`src/rtl/sram_port_arbiter.sv`:
```
// sram_port_arbiter
//   Shares one single-port SRAM macro (en/wen/bm/addr/dat, 1-cycle read
//   latency) between NUM_REQ requesters. Arbitration is round-robin. A
//   requester may lock the port for a burst. The lock is force-released after
//   LOCK_MAX consecutive beats, so other requesters cannot be starved.
//   Grants are combinational: a request is consumed in the same cycle in
//   which it is granted. Read data returns one cycle after the grant on the
//   shared rdata_o bus, and rvalid_o marks the requester that owns it.
//
//   Optional feature, enabled by defining SRAM_ARB_RANGE_CHK_EN:
//     - An err_o port is added.
//     - A request whose address has non-zero bits above the SRAM range is
//       still arbitrated normally, but its SRAM access is suppressed.
//     - err_o for that requester pulses one cycle after the grant.
//     - An out-of-range read returns zero data.
//   With the macro undefined, high address bits are silently truncated.

module sram_port_arbiter #(
  parameter int NUM_REQ    = 2,
  parameter int ADDR_WIDTH = 32,
  parameter int DATA_WIDTH = 64,
  parameter int SRAM_DEPTH = 512,
  parameter int LOCK_MAX   = 16
) (
  input  logic                            aclk,
  input  logic                            aresetn,
  input  logic [NUM_REQ-1:0]              req_i,
  input  logic [NUM_REQ-1:0]              we_i,
  input  logic [NUM_REQ-1:0]              lock_i,
  input  logic [NUM_REQ*ADDR_WIDTH-1:0]   addr_i,
  input  logic [NUM_REQ*DATA_WIDTH-1:0]   wdata_i,
  input  logic [NUM_REQ*DATA_WIDTH/8-1:0] bm_i,
  output logic [NUM_REQ-1:0]              gnt_o,
  output logic [NUM_REQ-1:0]              rvalid_o,
  output logic [DATA_WIDTH-1:0]           rdata_o,
`ifdef SRAM_ARB_RANGE_CHK_EN
  output logic [NUM_REQ-1:0]              err_o,
`endif
  output logic                            en_o,
  output logic                            wen_o,
  output logic [DATA_WIDTH/8-1:0]         bm_o,
  output logic [$clog2(SRAM_DEPTH)-1:0]   addr_o,
  output logic [DATA_WIDTH-1:0]           dat_o,
  input  logic [DATA_WIDTH-1:0]           dat_i
);

  localparam int NR_BYTES     = DATA_WIDTH / 8;
  localparam int LOG_NR_BYTES = $clog2(NR_BYTES);
  localparam int SRAM_AW      = $clog2(SRAM_DEPTH);
  localparam int IDX_W        = $clog2(NUM_REQ);

  localparam logic [IDX_W-1:0] LAST_IDX  = IDX_W'(NUM_REQ - 1);
  // Value of lock_cnt on the final beat a lock is allowed to hold.
  localparam logic [7:0]       LOCK_LAST = 8'(LOCK_MAX - 1);

  typedef enum logic {
    ST_FREE   = 1'b0,
    ST_LOCKED = 1'b1
  } state_e;

  state_e             state_q,    state_d;
  logic [IDX_W-1:0]   rr_ptr_q,   rr_ptr_d;
  logic [IDX_W-1:0]   owner_q,    owner_d;
  logic [7:0]         lock_cnt_q, lock_cnt_d;
  logic [NUM_REQ-1:0] rvalid_q,   rvalid_d;

  logic [NUM_REQ-1:0] gnt;
  logic [IDX_W-1:0]   gnt_idx;
  logic [IDX_W-1:0]   cand;
  logic               found;

  // The low byte-offset bits never reach the SRAM. The high bits reach it
  // only through the optional range check. Folding the whole bus into one
  // named sink keeps the discarded bits explicit.
  logic unused_addr;
  assign unused_addr = ^addr_i;

`ifdef SRAM_ARB_RANGE_CHK_EN
  localparam int HI_LSB = LOG_NR_BYTES + SRAM_AW;

  logic [NUM_REQ-1:0] addr_hi;
  logic [NUM_REQ-1:0] err_q,    err_d;
  logic               err_rd_q, err_rd_d;

  // Flag requesters whose address has any bit set above the SRAM range.
  always_comb begin
    addr_hi = '0;
    for (int k = 0; k < NUM_REQ; k++) begin
      addr_hi[k] = |(addr_i[k*ADDR_WIDTH +: ADDR_WIDTH] >> HI_LSB);
    end
  end
`endif

  // Arbitration and next-state logic. The grant is combinational.
  always_comb begin
    // NOTE: every variable gets a default before the case statement. A path
    // that leaves one unassigned would infer a latch.
    gnt        = '0;
    gnt_idx    = '0;
    cand       = '0;
    found      = 1'b0;
    state_d    = state_q;
    rr_ptr_d   = rr_ptr_q;
    owner_d    = owner_q;
    lock_cnt_d = lock_cnt_q;

    case (state_q)
      ST_FREE: begin
        // Pick the first requester at or above rr_ptr, wrapping modulo NUM_REQ.
        for (int i = 0; i < NUM_REQ; i++) begin
          cand = IDX_W'((int'(rr_ptr_q) + i) % NUM_REQ);
          if (!found && req_i[cand]) begin
            found   = 1'b1;
            gnt_idx = cand;
          end
        end
        if (found) begin
          gnt[gnt_idx] = 1'b1;
          rr_ptr_d     = (gnt_idx == LAST_IDX) ? '0 : gnt_idx + IDX_W'(1);
          if (lock_i[gnt_idx]) begin
            owner_d    = gnt_idx;
            lock_cnt_d = 8'd1;
            state_d    = ST_LOCKED;
          end
        end
      end

      ST_LOCKED: begin
        // Only the owner can be served. rr_ptr already points past the owner,
        // so after a release another pending requester is served first.
        if (req_i[owner_q]) begin
          gnt[owner_q] = 1'b1;
          if (!lock_i[owner_q] || (lock_cnt_q == LOCK_LAST)) begin
            state_d    = ST_FREE;
            lock_cnt_d = 8'd0;
          end else begin
            lock_cnt_d = lock_cnt_q + 8'd1;
          end
        end else if (!lock_i[owner_q]) begin
          state_d    = ST_FREE;
          lock_cnt_d = 8'd0;
        end
      end

      default: begin
        state_d = ST_FREE;
      end
    endcase
  end

  // Drive the SRAM from the granted port. All fields are zero when idle.
  always_comb begin
    en_o   = 1'b0;
    wen_o  = 1'b0;
    bm_o   = '0;
    addr_o = '0;
    dat_o  = '0;
    for (int k = 0; k < NUM_REQ; k++) begin
      if (gnt[k]) begin
        en_o   = 1'b1;
        wen_o  = we_i[k];
        bm_o   = bm_i[k*NR_BYTES +: NR_BYTES];
        addr_o = addr_i[k*ADDR_WIDTH + LOG_NR_BYTES +: SRAM_AW];
        dat_o  = wdata_i[k*DATA_WIDTH +: DATA_WIDTH];
`ifdef SRAM_ARB_RANGE_CHK_EN
        // An out-of-range beat is still granted, but it must not touch
        // the array.
        if (addr_hi[k]) begin
          en_o  = 1'b0;
          wen_o = 1'b0;
        end
`endif
      end
    end
  end

  // Read-response bookkeeping for the following cycle.
  always_comb begin
    rvalid_d = gnt & ~we_i;
`ifdef SRAM_ARB_RANGE_CHK_EN
    err_d    = gnt & addr_hi;
    err_rd_d = |(gnt & ~we_i & addr_hi);
`endif
  end

  // All state registers. A reset drops any pending read response.
  always_ff @(posedge aclk or negedge aresetn) begin
    if (!aresetn) begin
      state_q    <= ST_FREE;
      rr_ptr_q   <= '0;
      owner_q    <= '0;
      lock_cnt_q <= 8'd0;
      rvalid_q   <= '0;
`ifdef SRAM_ARB_RANGE_CHK_EN
      err_q      <= '0;
      err_rd_q   <= 1'b0;
`endif
    end else begin
      // NOTE: sequential state uses non-blocking assignments. All flops then
      // update together from the values they held before the clock edge.
      state_q    <= state_d;
      rr_ptr_q   <= rr_ptr_d;
      owner_q    <= owner_d;
      lock_cnt_q <= lock_cnt_d;
      rvalid_q   <= rvalid_d;
`ifdef SRAM_ARB_RANGE_CHK_EN
      err_q      <= err_d;
      err_rd_q   <= err_rd_d;
`endif
    end
  end

  assign gnt_o    = gnt;
  assign rvalid_o = rvalid_q;

`ifdef SRAM_ARB_RANGE_CHK_EN
  assign err_o   = err_q;
  // A suppressed read returns zero instead of whatever the SRAM last held.
  assign rdata_o = err_rd_q ? '0 : dat_i;
`else
  assign rdata_o = dat_i;
`endif

endmodule

```
`config.mk`:
```
export PLATFORM = ihp-sg13g2
export DESIGN_NAME = sram_port_arbiter
export DESIGN_NICKNAME = d
export VERILOG_FILES = /design/src/rtl/sram_port_arbiter.sv
export SDC_FILE = /design/constraint.sdc
export NUM_CORES = 1
export LEC_CHECK = 0
export ABC_AREA = 1
export BUFFER_PORTS_ARGS = -buffer_cell sg13g2_buf_1
export CAP_MARGIN = 0
export CELL_PAD_IN_SITES_DETAIL_PLACEMENT = 1
export CELL_PAD_IN_SITES_GLOBAL_PLACEMENT = 2
export CORE_MARGIN = 20
export CORE_UTILIZATION = 11
export DETAILED_ROUTE_END_ITERATION = 8
export PLACE_DENSITY = 0.84
export SLEW_MARGIN = 20
export SYNTH_ARGS = -nofsm -noshare
export SYNTH_HDL_FRONTEND = slang
export SYNTH_SLANG_ARGS = --single-unit
```
`constraint.sdc`:
```
create_clock -name aclk -period 0.9 [get_ports aclk]
set_clock_uncertainty 0.05 [all_clocks]
set_input_delay 0.135 -clock aclk [delete_from_list [all_inputs] [get_ports aclk]]
set_output_delay 0.135 -clock aclk [all_outputs]
set_load 0.1 [all_outputs]
```
==> impl_summary.md <==
Outcome
The flow ran to the end, but the final reports show violations. The checks that failed: negative setup slack.

Placement
The final RePlAce weighted congestion is 0.601. Summed over all nets, the half-perimeter wirelength after detailed placement is 17,300 um. After detailed placement, the design holds a cell count of 671. The number of port buffers is 256.

After detailed placement, the total cell area comes to 7130 um2.

Layout
The design area is 8110 um2. At the end of the flow the core is filled with cells to 0.231. The area growth from synthesis to layout is 105%. Excluding fillers, the count of instances in the completed layout stands at 691. Of the cells placed in the final design, the portion with a size suffix greater than 1 is 0.240. The number of nets in the layout is 972. The count of antenna diodes in the layout is 0.

GRT
In this run the most used layer during global routing was Metal2. The via count of the first global-routing pass was 3,537. The initial antenna violation count is 0. Entering global routing, the biggest net connects 9 pins.

The combined global-route utilization of all metal layers is 0.0475. The first global-routing pass estimated 27,700 um of wire. The final global-route overflow total is 0. In the global route stage, Metal2 resource usage came out at 0.121. For this run, global-route usage on Metal4 was measured as 0.000923. In the global route stage, Metal3 resource usage came out at 0.0730.

Worst setup path
The critical path is of the reg2out type. The critical path launch point type is a register. Of all nets on the critical path, the largest fanout is 7. The endpoint type of the worst setup path is an output port. Data arrives at the worst endpoint at 1.23 ns. The data required time at the worst endpoint is 0.71 ns.

Timing
In this run the tightest slew margin relative to its limit is 0.927. For the final routed database, the setup TNS stands at -43.31 ns. Setup repair after global routing could not meet its margin everywhere. The final hold violation count was 0. The number of pins exceeding their max-slew limit in the final report is 0. The number of max-fanout violations in the final report is 0. The minimum period implied by the final worst setup slack is 1.42 ns. The actual slew at the worst max-slew pin is 0.184 ns. The setup-violating endpoint count in the final report is 96. Static timing analysis puts the maximum clock frequency at 705 MHz.

Of the available clock period, the critical path in the final layout requires 1.58. The final worst slack is -0.518 ns.

Power
The net switching share of the total power is 0.553. The logic gate share of total power is 0.907. Dividing total power by cell area gives a power density of 1890 nW/um2. The share of total power dissipated in sequential elements is 0.067. The share of total power in the clock network is 0.026. Summed over all cells, the static leakage comes to 1690 nW. The power dissipated by switching net loads is 8.49 mW.

VDD sags by at most 0.0166 V. Internal power comes to 6.86 mW.

Yosys
The average instance in the mapped netlist occupies 9.29 um2. The netlist uses 23 different library cells. The number of nets in the synthesized netlist is 705.

For this run, the number of Yosys warnings is 1. The share of synthesized area occupied by flip-flops and latches is 0.161. In this run, synthesis produced a sequential element count of 13.

After synthesis the cells add up to 3950 um2. The synthesized instance count is 425.

Floorplanning
The core region is 35,000 um2. The placement row count is 49. The area of the die is 52,700 um2. The initial utilization of the core area, before any placement, comes to 0.113. During tapcell insertion the tool placed 0 well taps. The I/O pin count is 431. The floorplan die width is 229 um. The die is 229 um tall.

Clock tree
For the worst-skew pair, the clock arrives at the later sink with an insertion delay of 0.13 ns. The number of clock buffers inserted by TritonCTS is 3. Clock-pin slew was measured on the worst setup and hold paths at 0.03 ns. The total number of clock tree sinks is 13. The CTS tree is done. The clock root buffer master is buf_8.

The maximum number of buffers from clock root to sink is 2. In this run the number of H-tree levels came out at 1.

Route
The first routing iteration left 122 violations. The detailed-routing iteration count for the pre-antenna-repair pass is 4. The average detailed-routed wire length per instance is 28.2 um. Dividing the detail-routed via count by the number of cells gives 4.56. Detailed routing inserted a total of 3,149 vias. In the routed design, unresolved DRC markers number 0. Once detail routing completed, the nets flagged for antenna violations numbered 0. The final layout contains routed wiring with a total length of 19,500 um.

Run
The max capacitance violation total is 0.

Worst hold path
The worst hold-check path type is in2reg.
-- path summary, 6_finish.rpt --
check | startpoint | to | slack (ns) | cells after the start
worst max-delay path | rr_ptr_q | dat_o[0] | -0.52 | 10
worst min-delay path | we_i[1] | rvalid_o[1] | 0.09 | 2
worst max register to register | rr_ptr_q | owner_q | -0.26 | 11
worst min register to register | lock_cnt_q[7] | lock_cnt_q[7] | 0.26 | 2
max in group asynchronous | aresetn | owner_q | 0.39 | 2
min in group asynchronous | aresetn | lock_cnt_q[2] | 0.27 | 1
-- sequential cells by signal (all words and copies together), names as in the netlist --
signal      flops
owner_q         1
rvalid_o        2
lock_cnt_q      8
state_q         1
rr_ptr_q        1
-- final cells by class --
| cell class | count | area (um2) |
|---|---|---|
| clock buffers | 3 | 70.8 |
| fillers | 2753 | 26900 |
| clock inverters | 1 | 5.44 |
| flip-flops and latches | 13 | 644 |
| multi-input cells | 229 | 2000 |
| inverters | 101 | 564 |
| repair buffers | 344 | 4820 |
-- worst max-delay path, stage by stage (launching register included) --
cell	delay, ns
dfrbpq_1	0.18
inv_2	0.03
nand2_2	0.04
nand3_1	0.14
inv_1	0.08
a21oi_2	0.06
buf_8	0.11
buf_16	0.08
buf_8	0.08
o21ai_1	0.14
buf_8	0.15
-- logic make-up after synthesis --
kind of cell,share of synthesized area
AND/OR/NAND/NOR,0.252
XOR/XNOR,0.0220
flip-flops,0.161
AO/OA/AOI/OAI,0.217
buffers and inverters,0.347
-- stage by stage --
step	power, mW	setup slack, ns	hold slack, ns
after CTS	15.3	-0.461	0.0807
final	15.4	-0.518	0.0905
after floorplan	9.20	-0.667	0.141
after global placement	13.3	-0.463	0.220
after global routing	16.0	-0.632	0.0902
after detailed placement	13.4	-0.466	0.220
-- cell usage in the layout (no fill, tap or decap) --
cell type and instances:
nor3_2 1, nand2b_1 5, inv_2 2, dfrbpq_2 4, nand2_1 96, nand2_2 10, xnor2_1 5, buf_16 13
inv_1 98, xor2_1 1, a21oi_1 1, dfrbpq_1 9, nand3_1 9, a21oi_2 3, buf_4 3, o21ai_1 88
nand4_1 1, nor2b_2 1, a21o_1 1, nor3_1 1, nor2_2 6, inv_4 2, buf_2 8, buf_8 113
buf_1 210
-- synthesized netlist by cell type (all sizes together) --
master    n  area share
dfrbpq   13        0.16
nand4     1      0.0028
a21oi     4       0.012
nand2   106        0.20
nor3      2      0.0064
xnor2     5       0.018
a21o      1      0.0032
xor2      1      0.0037
nor2b     1      0.0032
buf      82        0.21
inv     101        0.14
nand2b    5       0.011
nand3     9       0.021
nor2      6       0.012
o21ai    88        0.20
-- routing by layer --
layer	vias up	wire [um]
Metal5	-	0
Metal4	0	328
Metal3	40	8360
Metal2	1359	10800
Metal1	1750	-
-- power by group through the flow --
stage	combinational (mW)	clock (mW)	sequential (mW)
2_1_floorplan	8.06	0	1.14
3_3_place_gp	12.3	0	1.04
3_5_place_dp	12.3	0	1.04
4_1_cts	13.8	0.417	1.04
5_1_grt	14.5	0.434	1.04
6_report	13.9	0.401	1.03
-- repair_timing --
action | in CTS | in global routing
hold buffers | 0 | 0
pin swaps | 15 | 15
gates resized for setup | 65 | 19
setup buffers | 30 | 5
endpoints found under the setup margin | 95 | 97
Power figures use the tool's default switching activity.
